==> src/rtl/fp_pkg.sv <==
// fp_pkg: shared constants and helpers for single-precision operand
// classification.
//   - Flag bit indices for the 6-bit class vector consumed by the FP compare unit.
//   - Bit indices for the RISC-V FCLASS.S mask.
//   - A field-split helper that reduces a 32-bit operand to the few decode bits
//     the classifier needs. Stage S1 registers these bits.
package fp_pkg;

    // Class-flag vector layout (one-hot)
    localparam int FLAGS_W   = 6;
    localparam int FLAG_SNAN = 5;
    localparam int FLAG_QNAN = 4;
    localparam int FLAG_INF  = 3;
    localparam int FLAG_ZERO = 2;
    localparam int FLAG_SUB  = 1;
    localparam int FLAG_NORM = 0;

    // IEEE-754 single-precision field positions
    localparam int         EXP_MSB  = 30;
    localparam int         EXP_LSB  = 23;
    localparam int         MAN_W    = 23;
    localparam int         SIGN_BIT = 31;
    localparam logic [7:0] EXP_ALL1 = 8'hFF;
    localparam logic [7:0] EXP_ALL0 = 8'h00;

    // FCLASS.S mask layout (one-hot)
    localparam int FCLASS_W    = 10;
    localparam int FC_NEG_INF  = 0;
    localparam int FC_NEG_NORM = 1;
    localparam int FC_NEG_SUB  = 2;
    localparam int FC_NEG_ZERO = 3;
    localparam int FC_POS_ZERO = 4;
    localparam int FC_POS_SUB  = 5;
    localparam int FC_POS_NORM = 6;
    localparam int FC_POS_INF  = 7;
    localparam int FC_SNAN     = 8;
    localparam int FC_QNAN     = 9;

    // Minimal field decode of one operand; everything downstream derives from it
    typedef struct packed {
        logic sign;
        logic exp_all1;
        logic exp_all0;
        logic man_zero;
        logic man_msb;
    } fp_fields_t;

    function automatic fp_fields_t fp_split(input logic [31:0] op);
        fp_fields_t f;
        f.sign     = op[SIGN_BIT];
        f.exp_all1 = (op[EXP_MSB:EXP_LSB] == EXP_ALL1);
        f.exp_all0 = (op[EXP_MSB:EXP_LSB] == EXP_ALL0);
        f.man_zero = (op[MAN_W-1:0] == {MAN_W{1'b0}});
        f.man_msb  = op[MAN_W-1];
        return f;
    endfunction

endpackage

==> src/rtl/fp_class_decode.sv <==
// fp_class_decode: purely combinational classifier for one single-precision
// operand, working from the pre-split field decode of its 32 bits.
// Ports:
//   fields_i  field decode of the operand (sign, exp all-ones/all-zeros,
//             mantissa zero, mantissa MSB)
//   flags_o   6-bit one-hot class flags (sNaN/qNaN/inf/zero/sub/normal)
//   fclass_o  10-bit one-hot RISC-V FCLASS.S mask
module fp_class_decode
    import fp_pkg::*;
(
    input  fp_fields_t            fields_i,
    output logic [FLAGS_W-1:0]    flags_o,
    output logic [FCLASS_W-1:0]   fclass_o
);

    // Exactly one flag and one FCLASS bit are set for any encoding.
    // The NaN cases ignore the sign bit.
    always_comb begin
        flags_o  = {FLAGS_W{1'b0}};
        fclass_o = {FCLASS_W{1'b0}};
        if (fields_i.exp_all1) begin
            if (fields_i.man_zero) begin
                flags_o[FLAG_INF] = 1'b1;
                if (fields_i.sign) begin
                    fclass_o[FC_NEG_INF] = 1'b1;
                end else begin
                    fclass_o[FC_POS_INF] = 1'b1;
                end
            end else if (fields_i.man_msb) begin
                flags_o[FLAG_QNAN] = 1'b1;
                fclass_o[FC_QNAN]  = 1'b1;
            end else begin
                flags_o[FLAG_SNAN] = 1'b1;
                fclass_o[FC_SNAN]  = 1'b1;
            end
        end else if (fields_i.exp_all0) begin
            if (fields_i.man_zero) begin
                flags_o[FLAG_ZERO] = 1'b1;
                if (fields_i.sign) begin
                    fclass_o[FC_NEG_ZERO] = 1'b1;
                end else begin
                    fclass_o[FC_POS_ZERO] = 1'b1;
                end
            end else begin
                flags_o[FLAG_SUB] = 1'b1;
                if (fields_i.sign) begin
                    fclass_o[FC_NEG_SUB] = 1'b1;
                end else begin
                    fclass_o[FC_POS_SUB] = 1'b1;
                end
            end
        end else begin
            flags_o[FLAG_NORM] = 1'b1;
            if (fields_i.sign) begin
                fclass_o[FC_NEG_NORM] = 1'b1;
            end else begin
                fclass_o[FC_POS_NORM] = 1'b1;
            end
        end
    end

endmodule

==> src/rtl/fp_operand_classifier.sv <==
// fp_operand_classifier: two-stage pipelined operand classifier that feeds
// the FP compare unit.
//   S1 registers the operands, the tag and the per-operand field decode.
//   S2 registers the class flags, the FCLASS.S mask of a, the operands and
//   the tag. Every out_* port comes straight from an S2 flop.
// Ports:
//   clk, rst       clock, synchronous active-high reset
//   flush          synchronous kill of every in-flight entry; an input
//                  offered in the same cycle is dropped
//   in_valid/in_ready, in_a, in_b, in_tag     upstream handshake and payload
//   out_valid/out_ready                       downstream handshake
//   out_a, out_b   operands, unmodified
//   out_a_flags, out_b_flags   6-bit class flags
//   out_a_fclass   FCLASS.S mask of a
//   out_tag        passthrough tag
module fp_operand_classifier
    import fp_pkg::*;
#(
    parameter int unsigned TAG_W = 5
) (
    input  logic                  clk,
    input  logic                  rst,
    input  logic                  flush,
    input  logic                  in_valid,
    output logic                  in_ready,
    input  logic [31:0]           in_a,
    input  logic [31:0]           in_b,
    input  logic [TAG_W-1:0]      in_tag,
    output logic                  out_valid,
    input  logic                  out_ready,
    output logic [31:0]           out_a,
    output logic [31:0]           out_b,
    output logic [FLAGS_W-1:0]    out_a_flags,
    output logic [FLAGS_W-1:0]    out_b_flags,
    output logic [FCLASS_W-1:0]   out_a_fclass,
    output logic [TAG_W-1:0]      out_tag
);

    // Stage S1 state
    logic                  s1_v_q,     s1_v_d;
    logic [31:0]           s1_a_q,     s1_a_d;
    logic [31:0]           s1_b_q,     s1_b_d;
    logic [TAG_W-1:0]      s1_tag_q,   s1_tag_d;
    fp_fields_t            s1_a_fld_q, s1_a_fld_d;
    fp_fields_t            s1_b_fld_q, s1_b_fld_d;

    // Stage S2 state (drives the outputs)
    logic                  s2_v_q,       s2_v_d;
    logic [31:0]           s2_a_q,       s2_a_d;
    logic [31:0]           s2_b_q,       s2_b_d;
    logic [TAG_W-1:0]      s2_tag_q,     s2_tag_d;
    logic [FLAGS_W-1:0]    s2_a_flags_q, s2_a_flags_d;
    logic [FLAGS_W-1:0]    s2_b_flags_q, s2_b_flags_d;
    logic [FCLASS_W-1:0]   s2_a_fc_q,    s2_a_fc_d;

    // Handshake and decode nets
    logic                  s1_adv_s;
    logic                  s2_adv_s;
    logic                  s1_load_s;
    logic                  s2_load_s;
    logic [FLAGS_W-1:0]    a_flags_s;
    logic [FLAGS_W-1:0]    b_flags_s;
    logic [FCLASS_W-1:0]   a_fclass_s;
    // b's FCLASS mask has no consumer; the compare unit needs only b's flags
    logic [FCLASS_W-1:0]   b_fclass_unused_s;

    fp_class_decode u_dec_a (
        .fields_i (s1_a_fld_q),
        .flags_o  (a_flags_s),
        .fclass_o (a_fclass_s)
    );

    fp_class_decode u_dec_b (
        .fields_i (s1_b_fld_q),
        .flags_o  (b_flags_s),
        .fclass_o (b_fclass_unused_s)
    );

    // Advance conditions. A flush blocks both data loads so that killed
    // entries never overwrite the held output payload.
    always_comb begin
        s2_adv_s  = ~s2_v_q | out_ready;
        s1_adv_s  = ~s1_v_q | s2_adv_s;
        s1_load_s = s1_adv_s & in_valid & ~flush;
        s2_load_s = s2_adv_s & s1_v_q & ~flush;
    end

    // in_ready is forced high during reset so that upstream never stalls on a
    // pipeline that is about to be emptied.
    always_comb begin
        in_ready  = rst | s1_adv_s;
        out_valid = s2_v_q;
    end

    // Next-state for the valid bits; a flush empties both stages
    always_comb begin
        s1_v_d = s1_v_q;
        s2_v_d = s2_v_q;
        if (flush) begin
            s1_v_d = 1'b0;
            s2_v_d = 1'b0;
        end else begin
            if (s1_adv_s) begin
                s1_v_d = in_valid;
            end else begin
                s1_v_d = s1_v_q;
            end
            if (s2_adv_s) begin
                s2_v_d = s1_v_q;
            end else begin
                s2_v_d = s2_v_q;
            end
        end
    end

    // Next-state for the S1 payload: capture operands, tag and field decode
    always_comb begin
        s1_a_d     = s1_a_q;
        s1_b_d     = s1_b_q;
        s1_tag_d   = s1_tag_q;
        s1_a_fld_d = s1_a_fld_q;
        s1_b_fld_d = s1_b_fld_q;
        if (s1_load_s) begin
            s1_a_d     = in_a;
            s1_b_d     = in_b;
            s1_tag_d   = in_tag;
            s1_a_fld_d = fp_split(in_a);
            s1_b_fld_d = fp_split(in_b);
        end else begin
            s1_a_d     = s1_a_q;
            s1_b_d     = s1_b_q;
            s1_tag_d   = s1_tag_q;
            s1_a_fld_d = s1_a_fld_q;
            s1_b_fld_d = s1_b_fld_q;
        end
    end

    // Next-state for the S2 payload: final classification plus passthrough
    always_comb begin
        s2_a_d       = s2_a_q;
        s2_b_d       = s2_b_q;
        s2_tag_d     = s2_tag_q;
        s2_a_flags_d = s2_a_flags_q;
        s2_b_flags_d = s2_b_flags_q;
        s2_a_fc_d    = s2_a_fc_q;
        if (s2_load_s) begin
            s2_a_d       = s1_a_q;
            s2_b_d       = s1_b_q;
            s2_tag_d     = s1_tag_q;
            s2_a_flags_d = a_flags_s;
            s2_b_flags_d = b_flags_s;
            s2_a_fc_d    = a_fclass_s;
        end else begin
            s2_a_d       = s2_a_q;
            s2_b_d       = s2_b_q;
            s2_tag_d     = s2_tag_q;
            s2_a_flags_d = s2_a_flags_q;
            s2_b_flags_d = s2_b_flags_q;
            s2_a_fc_d    = s2_a_fc_q;
        end
    end

    // Pipeline registers; data flops are cleared on reset so outputs read 0
    always_ff @(posedge clk) begin
        if (rst) begin
            s1_v_q       <= 1'b0;
            s1_a_q       <= 32'h0000_0000;
            s1_b_q       <= 32'h0000_0000;
            s1_tag_q     <= {TAG_W{1'b0}};
            s1_a_fld_q   <= '0;
            s1_b_fld_q   <= '0;
            s2_v_q       <= 1'b0;
            s2_a_q       <= 32'h0000_0000;
            s2_b_q       <= 32'h0000_0000;
            s2_tag_q     <= {TAG_W{1'b0}};
            s2_a_flags_q <= {FLAGS_W{1'b0}};
            s2_b_flags_q <= {FLAGS_W{1'b0}};
            s2_a_fc_q    <= {FCLASS_W{1'b0}};
        end else begin
            s1_v_q       <= s1_v_d;
            s1_a_q       <= s1_a_d;
            s1_b_q       <= s1_b_d;
            s1_tag_q     <= s1_tag_d;
            s1_a_fld_q   <= s1_a_fld_d;
            s1_b_fld_q   <= s1_b_fld_d;
            s2_v_q       <= s2_v_d;
            s2_a_q       <= s2_a_d;
            s2_b_q       <= s2_b_d;
            s2_tag_q     <= s2_tag_d;
            s2_a_flags_q <= s2_a_flags_d;
            s2_b_flags_q <= s2_b_flags_d;
            s2_a_fc_q    <= s2_a_fc_d;
        end
    end

    // Outputs come directly from the S2 flops
    always_comb begin
        out_a        = s2_a_q;
        out_b        = s2_b_q;
        out_tag      = s2_tag_q;
        out_a_flags  = s2_a_flags_q;
        out_b_flags  = s2_b_flags_q;
        out_a_fclass = s2_a_fc_q;
    end

endmodule

==> config.mk <==
export PLATFORM = asap7
export DESIGN_NAME = fp_operand_classifier
export DESIGN_NICKNAME = d
export VERILOG_FILES = /design/src/rtl/fp_pkg.sv /design/src/rtl/fp_class_decode.sv /design/src/rtl/fp_operand_classifier.sv
export SDC_FILE = /design/constraint.sdc
export NUM_CORES = 1
export LEC_CHECK = 0
export BUFFER_PORTS_ARGS = -buffer_cell BUFx2_ASAP7_75t_R
export CAP_MARGIN = 20
export CORE_UTILIZATION = 48
export CORNER = TC
export CTS_CLUSTER_SIZE = 40
export DETAILED_ROUTE_END_ITERATION = 7
export HOLD_SLACK_MARGIN = 5.0
export PLACE_DENSITY = 0.73
export SLEW_MARGIN = 30
export SYNTH_ARGS = -nofsm -noshare
export SYNTH_HDL_FRONTEND = slang
export SYNTH_SLANG_ARGS = --single-unit
==> constraint.sdc <==
# times in ps, capacitances in fF
create_clock -name clk -period 580 [get_ports clk]
set_input_delay 29 -clock clk [delete_from_list [all_inputs] [get_ports clk]]
set_output_delay 29 -clock clk [all_outputs]
set_load 2 [all_outputs]
Yosys cells after proc, flatten, opt, wreduce, memory -nomap -nowiden
Index checks and enable logic that the tools add are counted.
{ "totals": {"mem_bits_rw": 0, "romBits": 0, "out_inout_bits": 93, "latchBits": 0, "n_memories": 0, "wordCells": 69, "inputBits": 74, "register_bits": 171} }
{ "classes": {"reduce_logical": 5, "mul": 0, "order_cmp": 0, "n_eq_ne": 2, "n_addsub": 0, "n_shift": 0, "n_bitwise": 10, "n_mux": 32, "div": 0} }
{ "ops": {"columns": ["op", "n"], "rows": [
  ["$logic_not 23->1", 2],
  ["$mux 1", 19],
  ["$eq 8x8->1 const B", 2],
  ["$logic_not 8->1", 2],
  ["$mux 3", 5],
  ["$mux 2", 6],
  ["$mux 6", 1],
  ["$and 1x1->1", 4],
  ["$mux 4", 1],
  ["$not 1->1", 3],
  ["$or 1x1->1", 3],
  ["$reduce_or 2->1", 1]
]} }

Depth between registers and ports, before layout
Gate-level depths: netlist (run 1).
{ "logic_depth": {"ltp_word": 5, "depth_mapped": 7, "ltp_nobuf": 4} }

By module
A second synthesis (run 1) with hierarchy kept.
{ "unflattened": {"hier_cells": 735, "area_unflattened_um2": 100.267} }
{ "by_module_without_submodules": {"columns": ["mod", "instances", "area_per_inst_um2", "seq_area_each_um2", "cells_each"], "rows": [
  ["fp_operand_classifier", 1, 96.097, 48.989, 691],
  ["fp_class_decode", 2, 2.085, 0.000, 22]
]} }

Least setup slack after synthesis (run 1)
Ideal clock, no wire load.
{ "synth_path": {"path_type": "flip-flop to flip-flop", "from": "reg s1_v_q", "to": "reg s1_a_fld_q[1] in the netlist's numbering", "path_buffers": 2, "arrival_time_ps": 230.4, "required_time_ps": 558.5, "setup_time_ps": 21.5, "setup_slack_ps": 328.0, "path_stages_with_launch": 7, "synth_period_minus_slack_ps": 252.0, "path_cell_list": "DFFHQNx1 -> NOR3x2 -> OR3x1 -> BUFx3 -> BUFx4f -> OR4x1 -> AOI21x1"} }
{ "synth_between": {"elab_chain_cells": 4} }
{ "synth_rtl": {"columns": ["element", "line", "text"], "rows": [
  ["start: declaration", "fp_operand_classifier.sv:40", "logic s1_v_q, s1_v_d;"],
  ["start signal: assignment", "fp_operand_classifier.sv:180", "s1_v_q <= s1_v_d;"],
  ["$not 1->1", "fp_operand_classifier.sv:83", "s1_adv_s = ~s1_v_q | s2_adv_s;"],
  ["$or 1x1->1", "fp_operand_classifier.sv:83", null],
  ["$and 1x1->1 (2 in a row)", "fp_operand_classifier.sv:84", "s1_load_s = s1_adv_s & in_valid & ~flush;"],
  ["end signal: assignment", "fp_operand_classifier.sv:184", "s1_a_fld_q <= s1_a_fld_d;"],
  ["end: declaration", "fp_operand_classifier.sv:44", "fp_fields_t s1_a_fld_q, s1_a_fld_d;"]
]} }
No other way between the ends.
A chain may end at the register's enable or synchronous reset.

Worst setup path in the final report (run 1)
{ "layout_path": {"from": "reg s1_v_q", "to": "reg s1_b_fld_q[3] in the netlist's numbering"} }
{ "layout_between": {"elab_chain_cells": 4} }
{ "layout_rtl": {"columns": ["element", "line", "text"], "rows": [
  ["$not 1->1", "fp_operand_classifier.sv:83", null],
  ["$or 1x1->1", "fp_operand_classifier.sv:83", null],
  ["$and 1x1->1 (2 in a row)", "fp_operand_classifier.sv:84", null],
  ["end signal: assignment", "fp_operand_classifier.sv:185", "s1_b_fld_q <= s1_b_fld_d;"],
  ["end: declaration", "fp_operand_classifier.sv:45", "fp_fields_t s1_b_fld_q, s1_b_fld_d;"]
]} }
No other way between the ends.

==> metrics, run 1 <==
Layout area overhead=30.3%; GP Congestion=0.563; Post-CTS Repair Setup Buffers=0; HPWL after detailed placement=1.29 mm; final non-filler cell total=1102; WS Path Type=flop to flop; die outline height=16.1 um; YS warnings=1; slowest stage cell, crit path=DFFHQNx1; startpoint types=flop; M3 WL=slightly below 1 mm; H-tree levels=4; worst-path maximum fanout=56; outcome=complete, no violations; Detailed Route Iter0 Violations=314; RSZ-0062 raised after global routing=no; M4 routed WL=around 180 um; CTS Buf Count=17; critical path, cell by cell=NOR3x2 > OR3x1 > BUFx6f > BUFx24 > AO21x1 > OA211x2; DRT Wirelength=1.99 mm; port bufs=approximately 170; Root Driver=BUFx4; syn nets=775; Worst path max stage delay=76 ps; worst skew pair latency=84 ps; Starting Density=48.6%; Clk pin slew, worst setup/hold paths=17 ps; DRC errors left=0; Worst Clk Skew=5.29 ps; FF+latch count, synth=around 170; Max-cap violations=0; Leak=119 nW; Layout Nets=1059; Core Area=slightly below 200 um2; Worst EP required=between 600 and 700 ps; pin count of the biggest net entering global routing=roughly 140; area share of fa/ha/maj cells after synthesis=0%; fraction of the mapped netlist area in compound gates=about a fifth; via count=7258; vias in the first global route=a little under 7000; Tot GR Track Use=9.41%; row cnt=52; Max clock buf depth=2; drt first pass iters=4; wire length per cell=approximately 1.8 um; Setup Viol. Count Final=0; Least-Margin Pin Slew=roughly 220 ps; cell area after synthesis=96.1 um2; Fin. Hold Viols=0; CTS tree=done; number of fillers in the final layout=949; Simple-Gate Fraction of Synth Area=19.9%; Arr. time, crit path=405 ps; WL M2=between 700 and 800 um; setup TNS=0 ps; fraction of layout cells with a size suffix above 1=52.3%; Synth Area per Inst=0.137 um2; Achievable Freq=between 3000 and 4000 MHz; global-route wire length before repair=between 3 and 4 mm; dpl cells=919; relative slew slack=30.9%; VDD IR max=approximately 2.4 mV; routed vias/inst=6.59; pwr dens=6410 mW/mm2; final worst-path cycle share=56.9%; I/O pins=167; GR Overflow Total=0; main combinational cell family by area after synthesis=compound AO/OA/AOI/OAI gates; fin. max-slew vios=0; Worst Setup End Kind=flop; post-CTS sizing=0; # diodes=0; post-synthesis xor/xnor area fraction=0%; Tmin final=330 ps; sequential share of the synthesized area=50.4%; Die Span X=between 15 and 20 um; Yosys cell types=23; synthesized instance count=701; ANT nets after route=0; hold_buf cts=147; Hold WC Path Type=input port to flop; total clock sinks=166; die area=between 200 and 300 um2
## cells in the final DEF, fill, tap and decap left out
| master | n |
|---|---|
| BUFx2 | 315 |
| DFFHQNx1 | 166 |
| NAND2x1 | 150 |
| OA211x2 | 145 |
| INVx1 | 100 |
| BUFx10 | 17 |
| OR4x1 | 16 |
| OA21x2 | 11 |
| AND4x1 | 10 |
| AOI21x1 | 9 |
| AND2x2 | 9 |
| OR3x1 | 6 |
| OR5x1 | 6 |
| BUFx24 | 6 |
| INVx3 | 5 |
| AND3x1 | 4 |
| AO21x1 | 3 |
| INVx6 | 3 |
| NOR2x1 | 2 |
| NOR3x1 | 2 |
| OR2x2 | 2 |
| INVx5 | 2 |
| BUFx3 | 2 |
| BUFx6f | 2 |
| NOR3x2 | 1 |
| AOI211x1 | 1 |
| OAI21x1 | 1 |
| BUFx4 | 1 |
| BUFx4f | 1 |
## critical path, delay by kind of cell (launching register included)
family,cells,cell delay (ps)
buf+inv,2,77
flops,1,76
compound gates,2,73
simple gates,2,67
## registers in the layout, summed over array words and instances (netlist names)
signal        flops
out_a            32
out_a_fclass      9
out_a_flags       5
out_b            32
out_b_flags       6
out_tag           5
out_valid         1
s1_a_fld_q        3
s1_a_q           32
s1_b_fld_q        3
s1_b_q           32
s1_tag_q          5
s1_v_q            1
## where the power goes
group / switching, mW / total, mW / internal (mW)
combinational: 0.0402 / 0.0885 / 0.0483
sequential: 0.0108 / 0.370 / 0.359
clock: 0.135 / 0.343 / 0.208
## worst paths after layout
check             slack [ps]                   startpoint                           to  cells past startpoint
hold / removal            11                     in_a[17]   s1_a_fld_q[1]$_SDFFE_PP0P_                      5
setup / recovery         250          s1_v_q$_SDFFE_PP0P_   s1_b_fld_q[3]$_SDFFE_PP0P_                      6
setup reg to reg         250          s1_v_q$_SDFFE_PP0P_   s1_b_fld_q[3]$_SDFFE_PP0P_                      6
hold reg to reg           59  out_a_flags[3]$_SDFFE_PP0P_  out_a_flags[3]$_SDFFE_PP0P_                      1
## cell usage after synthesis, drive strengths merged
library cell | instances | area [um2]
DFFHQN | 166 | 48.4
NAND2 | 150 | 13.1
OA211 | 145 | 16.9
INV | 101 | 4.42
BUF | 56 | 4.52
OR4 | 16 | 1.63
OA21 | 11 | 1.12
AND4 | 10 | 1.02
AND2 | 9 | 0.787
AOI21 | 9 | 1.05
OR3 | 6 | 0.525
OR5 | 6 | 0.700
AND3 | 4 | 0.350
AO21 | 3 | 0.262
NOR3 | 3 | 0.612
NOR2 | 2 | 0.175
OR2 | 2 | 0.175
AOI211 | 1 | 0.175
OAI21 | 1 | 0.117
## cell type report
type	instances	area, um2	share of cell area (%)
flip-flops and latches	166	48.4	38.7
multi-input cells	378	38.7	30.9
repair buffers	321	24.3	19.4
clock buffers	23	5.44	4.34
inverters	101	4.45	3.55
well taps	104	3.03	2.42
clock inverters	9	0.846	0.675
## through the flow
step | setup slack (ps) | area (um2) | power [mW] | hold slack, ps | utilization (%)
after floorplan | 328 | 96.1 | 0.431 | 39.8 | -
final | 250 | 125 | 0.802 | 10.7 | 63.3
after global placement | 254 | 107 | 0.450 | 58.2 | 54.2
after global routing | 245 | 125 | 0.819 | 5.92 | 63.3
after CTS | 241 | 124 | 0.803 | 5.74 | 62.8
after detailed placement | 246 | 107 | 0.451 | 57.7 | 54.2
## cells by family after synthesis
logic type | count (synthesis)
buffers and inverters | 157
DFF | 166
AOI/OAI and AO/OA | 170
and+or+nand+nor | 208
## per-layer routing
metal	GRT usage, %	vias to the layer above	part of all wire (%)
M1	-	2923	-
M2	20.6	3792	37
M3	18.5	419	49
M4	3.14	124	8.8
M5	3.88	0	5.3
M6	0	0	0
M7	0	-	0
Power figures use the tool's default switching activity.
==> run 2: changes to the inputs <==
Settings changed: ABC_AREA set to 1, PLACE_DENSITY 0.73 to 0.75.
Clock period 580 ps to 280 ps, I/O delays scaled along.
==> run 2 against run 1 <==
Compared with the run above:
- via count up 10%
- critical path type unchanged
- flip-flop and latch count is the same
- synthesized area up 8.4%
- synthesized cell count is 16% higher
- die area up 7.3%
- critical endpoint is now s1_b_q[15]$_SDFFE_PP0P_
- highest routed layer unchanged
- largest cell class unchanged
==> metrics, run 2 <==
outcome=complete, no violations; # diodes=0; commonest cells after routing, fill and taps aside=409 x BUFx2, 169 x INVx1, 166 x DFFHQNx1; Max clock buf depth=2; Place WS=~25 ps; synthesized instance count=814; Comb power frac=13.6%; VDD IR max=5.42 mV; top_reg_cell synth=DFFHQNx1; Worst EP required=350 ps; drt first pass iters=3; Max-cap violations=0; worst-path maximum fanout=54; Tmin final=269 ps; I/O pins=~170; syn nets=888; row cnt=54; Worst Setup End Kind=flop; ANT nets after route=0; Detailed Route Iter0 Violations=115; pin count of the biggest net entering global routing=61; Core Area=214 um2; Achievable Freq=3720 MHz; wire length per cell=~1.7 um; area leader, netlist=DFFHQNx1; DRC errors left=0; HP Start=in_b[9]; Synth Area per Inst=around 0.13 um2; R2R depth=7; Clk pin slew, worst setup/hold paths=15 ps; Die Span X=16.7 um; Leak=123 nW; post-CTS sizing=0; HPWL after detailed placement=1.41 mm; total clock sinks=between 150 and 200; final worst-path cycle share=96.1%; commonest non-fill, non-tap cell in the layout=BUFx2; cell area after synthesis=104 um2; Sw Ratio=23.2%; fin worst setup slack=about 11 ps; CTS Buf Count=17; Hold WC Path Type=input port to flop; sequential share of power=45.3%; Clock Power Share=approximately 41%; Hold Path Stages=7; Yosys cell types=24; DRT Wirelength=roughly 2.2 mm; worst skew pair latency=83 ps; GR Overflow Total=0; FF+latch count, synth=166; count leader, synth=INVx1; Pint=1.31 mW; Fin. Hold Viols=0; routed vias/inst=roughly 6.1; Layout Nets=about 1300; r2r endpoint=s1_b_q[15]$_SDFFE_PP0P_; WS Path Type=flop to flop; Starting Density=approximately 49%; share of the synthesized area in the top cell type=46.5%; Layout area overhead=33.9%; Area contributors post-synth=DFFHQNx1 46%, AOI21x1 17%, AO21x1 12%; Root Driver=BUFx4; die outline height=approximately 17 um; hold path endpoint=s1_b_fld_q[1]$_SDFFE_PP0P_; setup TNS=0 ps; Least-Margin Pin Slew=104 ps; relative slew slack=67.5%; Arr. time, crit path=339 ps; via count=8012; Post-synth ARST share=0%; fin. max-slew vios=0; H-tree levels=4; Post-CTS Repair Setup Buffers=0; Worst Clk Skew=approximately 4.7 ps; Setup Viol. Count Final=0; die area=280 um2; startpoint types=flop; register-to-register path setup slack=11 ps; Crit Reg-Reg Startpoint=out_valid$_SDFFE_PP0P_; YS warnings=1; CTS tree=done; pwr dens=between 10000 and 15000 mW/mm2; GP Congestion=0.541; port bufs=166; NetSw=0.394 mW; top cells by count, synth=169 x INVx1, 166 x DFFHQNx1, 156 x AOI21x1, 140 x AO21x1, 41 x NOR2x1; RSZ-0062 raised after global routing=no; vias in the first global route=7815; fraction of layout cells with a size suffix above 1=between 30% and 40%; Tot GR Track Use=9.64%; sequential share of the synthesized area=46.5%; global-route wire length before repair=3.58 mm
run 2: power groups by stage:
stage | clock, mW | combinational [mW] | sequential [mW]
after global routing | 0.727 | 0.243 | 0.770
after global placement | 0 | 0.172 | 0.792
after CTS | 0.704 | 0.225 | 0.770
after detailed placement | 0 | 0.173 | 0.792
after floorplan | 0 | 0.134 | 0.789
final | 0.698 | 0.232 | 0.770
run 2: timing repair:
| action | CTS | global route |
|---|---|---|
| endpoints found under the setup margin | 0 | 10 |
| endpoints found under the hold margin | 96 | 31 |
| hold buffers | 218 | 23 |
run 2: stage by stage:
step	hold slack (ps)	std cells	utilization (%)	area, um2	power (mW)
5_1_grt	5.55	1322	65.1	139	1.74
2_1_floorplan	32.1	814	-	104	0.923
4_1_cts	-32.6	1299	64.3	138	1.70
6_report	7.09	1322	65.1	139	1.70
3_3_place_gp	51.5	1050	54.1	116	0.964
3_5_place_dp	51.3	1050	54.1	116	0.965
run 2: worst max-delay path by stage:
stage | from | to | slack, ps | depth (start not counted)
after global routing | out_valid$_SDFFE_PP0P_ | s1_b_q[15]$_SDFFE_PP0P_ | 1 | 7
after global placement | s1_v_q$_SDFFE_PP0P_ | out_a_fclass[5]$_SDFFE_PP0P_ | 29 | 7
final | out_valid$_SDFFE_PP0P_ | s1_b_q[15]$_SDFFE_PP0P_ | 11 | 7
after CTS | out_valid$_SDFFE_PP0P_ | s1_b_q[11]$_SDFFE_PP0P_ | 14 | 7
after detailed placement | out_valid$_SDFFE_PP0P_ | out_a_fclass[4]$_SDFFE_PP0P_ | 25 | 6
after floorplan | out_valid$_SDFFE_PP0P_ | s1_a_q[31]$_SDFFE_PP0P_ | 64 | 6
run 2: cell families (layout without fill, tap and decap cells):
kind of cell | Yosys count | after routing | share of synthesized area [%]
DFF | 166 | 166 | 46.5
and+or+nand+nor | 111 | 111 | 10.0
AOI/OAI and AO/OA | 311 | 311 | 30.8
buffers and inverters | 226 | 626 | 12.7
run 2: routing by layer:
| layer | vias up | wire [um] | global-route usage, % |
|---|---|---|---|
| M7 | - | 0 | 0 |
| M4 | 93 | 192 | 3.09 |
| M1 | 3347 | - | - |
| M2 | 4165 | 860 | 21.8 |
| M5 | 0 | 68 | 2.83 |
| M6 | 0 | 0 | 0 |
| M3 | 407 | 1070 | 19.3 |
run 2: layout make-up:
cell class	count	area (um2)
Clock buffer	29	5.95
Clock inverter	2	0.146
Fill cell	1073	74.7
Inverter	173	7.67
Multi-Input combinational cell	422	42.5
Sequential cell	166	48.4
Tap cell	108	3.15
Timing Repair Buffer	422	31.7
run 2: critical path, cell delays in order, from the launching register on:
cell and delay [ps]:
DFFHQNx1 62, NOR2x2 30, AOI21x1 25, BUFx6f 43, AO21x1 35, BUFx2 20, AOI21x1 11, BUFx2 20
==> run 3: changes to the inputs <==
Settings changed: CTS_BUF_LIST set to BUFx4_ASAP7_75t_R BUFx8_ASAP7_75t_R BUFx16f_ASAP7_75t_R, CTS_CLUSTER_DIAMETER set to 50, SYNTH_HIERARCHICAL set to 1, SYNTH_MINIMUM_KEEP_SIZE set to 0.
==> run 3 against run 2 <==
Compared with the run above:
- flip-flop and latch count grew 2
- largest cell class unchanged
- first-iteration DRC count grew 7.0%
- largest power group is now the clock network
- sequential share of layout area shrank 2.1 points
- synthesized cell count shrank 6.3%
- setup slack lost 29 ps
- non-clock buffer count grew 120
- critical path type unchanged
- clock skew grew 2.6 ps
- count of clock-buffer cells in the layout shrank 11
- the flow now finishes with violations (setup timing)
- cell count grew 4.6%
- critical path depth shrank 2
- via count grew 7.4%
==> metrics, run 3 <==
outcome=finished with violations; failing checks=setup timing; Worst Setup End Kind=flop; Comb power frac=14.7%; ANT nets after route=0; WS Path Type=flop to flop; die outline height=16.6 um; Root Driver=BUFx4; fin worst setup slack=-17.8 ps; pin count of the biggest net entering global routing=103; Max-cap violations=0; Least-Margin Pin Slew=245 ps; via count=8604; drt first pass iters=4; Arr. time, crit path=389 ps; routed vias/inst=6.22; # diodes=0; Core Area=209 um2; die area=between 200 and 300 um2; Pint=around 1.4 mW; HPWL after detailed placement=1.39 mm; pwr dens=12600 mW/mm2; Leak=141 nW; H-tree levels=4; Setup Viol. Count Final=20; Fin. Hold Viols=0; HP Start=rst; commonest cells after routing, fill and taps aside=522 x BUFx2, 168 x DFFHQNx1, 137 x AOI21x1; M3 WL=~1.3 mm; worst skew pair latency=107 ps; Max clock buf depth=2; commonest non-fill, non-tap cell in the layout=BUFx2; final core utilization=a little under three quarters; total clock sinks=about 170; syn nets=between 800 and 900; Sw Ratio=27.0%; Setup crit start=s1_v_q$_SDFFE_PP0P_; vias in the first global route=roughly 7500; VDD IR max=5.11 mV; startpoint types=flop; Starting Density=49.3%; Clk pin slew, worst setup/hold paths=17 ps; Layout area overhead=45.8%; Crit Reg-Reg Startpoint=s1_v_q$_SDFFE_PP0P_; Tmin final=298 ps; Synth Area per Inst=0.135 um2; Layout Nets=1338; Tot GR Track Use=9.68%; wire length per cell=1.82 um; DRT Wirelength=roughly 2.5 mm; Achievable Freq=3360 MHz; row cnt=53; Worst Clk Skew=7.34 ps; worst-path maximum fanout=77; RSZ-0062 raised after global routing=yes; Clock Power Share=44.0%; YS warnings=34; Die Span X=~17 um; CTS Buf Count=17; number of fillers in the final layout=901; synthesized instance count=763; M4 routed WL=224 um; Hold WC Path Type=input port to flop; setup TNS=-216 ps; global-route wire length before repair=3.55 mm; port bufs=166; CTS tree=done; GP Congestion=0.562; NetSw=0.509 mW; Detailed Route Iter0 Violations=123; DRC errors left=0; cell area after synthesis=103 um2; final worst-path cycle share=106%; relative slew slack=23.4%; sequential share of power=a little over 40%; fin. max-slew vios=0; I/O pins=about 170; fraction of layout cells with a size suffix above 1=55.1%; GR Overflow Total=0; Worst EP required=~370 ps; WL M2=883 um
-- run 3: cell type report --
| type | instances | area, um2 | area share, % |
|---|---|---|---|
| inverters | 126 | 5.73 | 3.82 |
| repair buffers | 542 | 40.7 | 27.1 |
| well taps | 106 | 3.09 | 2.06 |
| clock buffers | 18 | 5.55 | 3.70 |
| multi-input cells | 409 | 42.8 | 28.5 |
| clock inverters | 14 | 3.19 | 2.13 |
| flip-flops and latches | 168 | 49.0 | 32.6 |
-- run 3: what timing repair did --
| item | 4_1_cts | 5_1_grt |
|---|---|---|
| hold buffers | 205 | 157 |
| setup buffers | 0 | 1 |
| hold endpoints to repair | 97 | 98 |
| setup endpoints to repair | 0 | 12 |
| gates resized for setup | 0 | 5 |
-- run 3: path summary, 6_finish.rpt --
kind,end,slack (ps),cells after the start
max,s1_a_q[17]$_SDFFE_PP0P_,-18,5
max reg2reg,s1_a_q[17]$_SDFFE_PP0P_,-18,5
min reg2reg,out_b[3]$_SDFFE_PP0P_,52,1
min,s1_b_fld_q[1]$_SDFFE_PP0P_,9,4
-- run 3: layer usage --
metal / global-route usage [%] / share of wire (%) / vias to the layer above
M7: 0 / 0 / -
M6: 0 / 0 / 0
M5: 3.13 / 3.6 / 0
M4: 3.34 / 8.9 / 103
M3: 19.4 / 52 / 474
M2: 21.4 / 35 / 4540
M1: - / - / 3487
-- run 3: worst max-delay path: stages (launching register included) --
cell and delay (ps):
DFFHQNx1 58, OR3x1 37, NAND2x1 27, BUFx24 35, OA21x2 49, BUFx3 17
-- run 3: stage by stage --
step | instance area (um2) | std cells | power [mW] | worst slack [ps] | hold slack [ps]
finish | 150 | 1383 | 1.89 | -17.8 | 9.12
global route | 150 | 1383 | 1.93 | -12.7 | 6.78
CTS | 138 | 1225 | 1.85 | 14.1 | -61.7
detailed placement | 115 | 988 | 0.986 | 34.0 | 41.5
global placement | 115 | 988 | 0.985 | 36.2 | 41.4
floorplan | 103 | 763 | 0.939 | 63.5 | 20.9
-- run 3: power by group through the flow --
stage	logic (mW)	clock network (mW)	registers, mW
floorplan	0.140	0	0.799
global placement	0.184	0	0.801
detailed placement	0.185	0	0.802
CTS	0.236	0.830	0.779
global route	0.290	0.859	0.780
finish	0.278	0.829	0.779
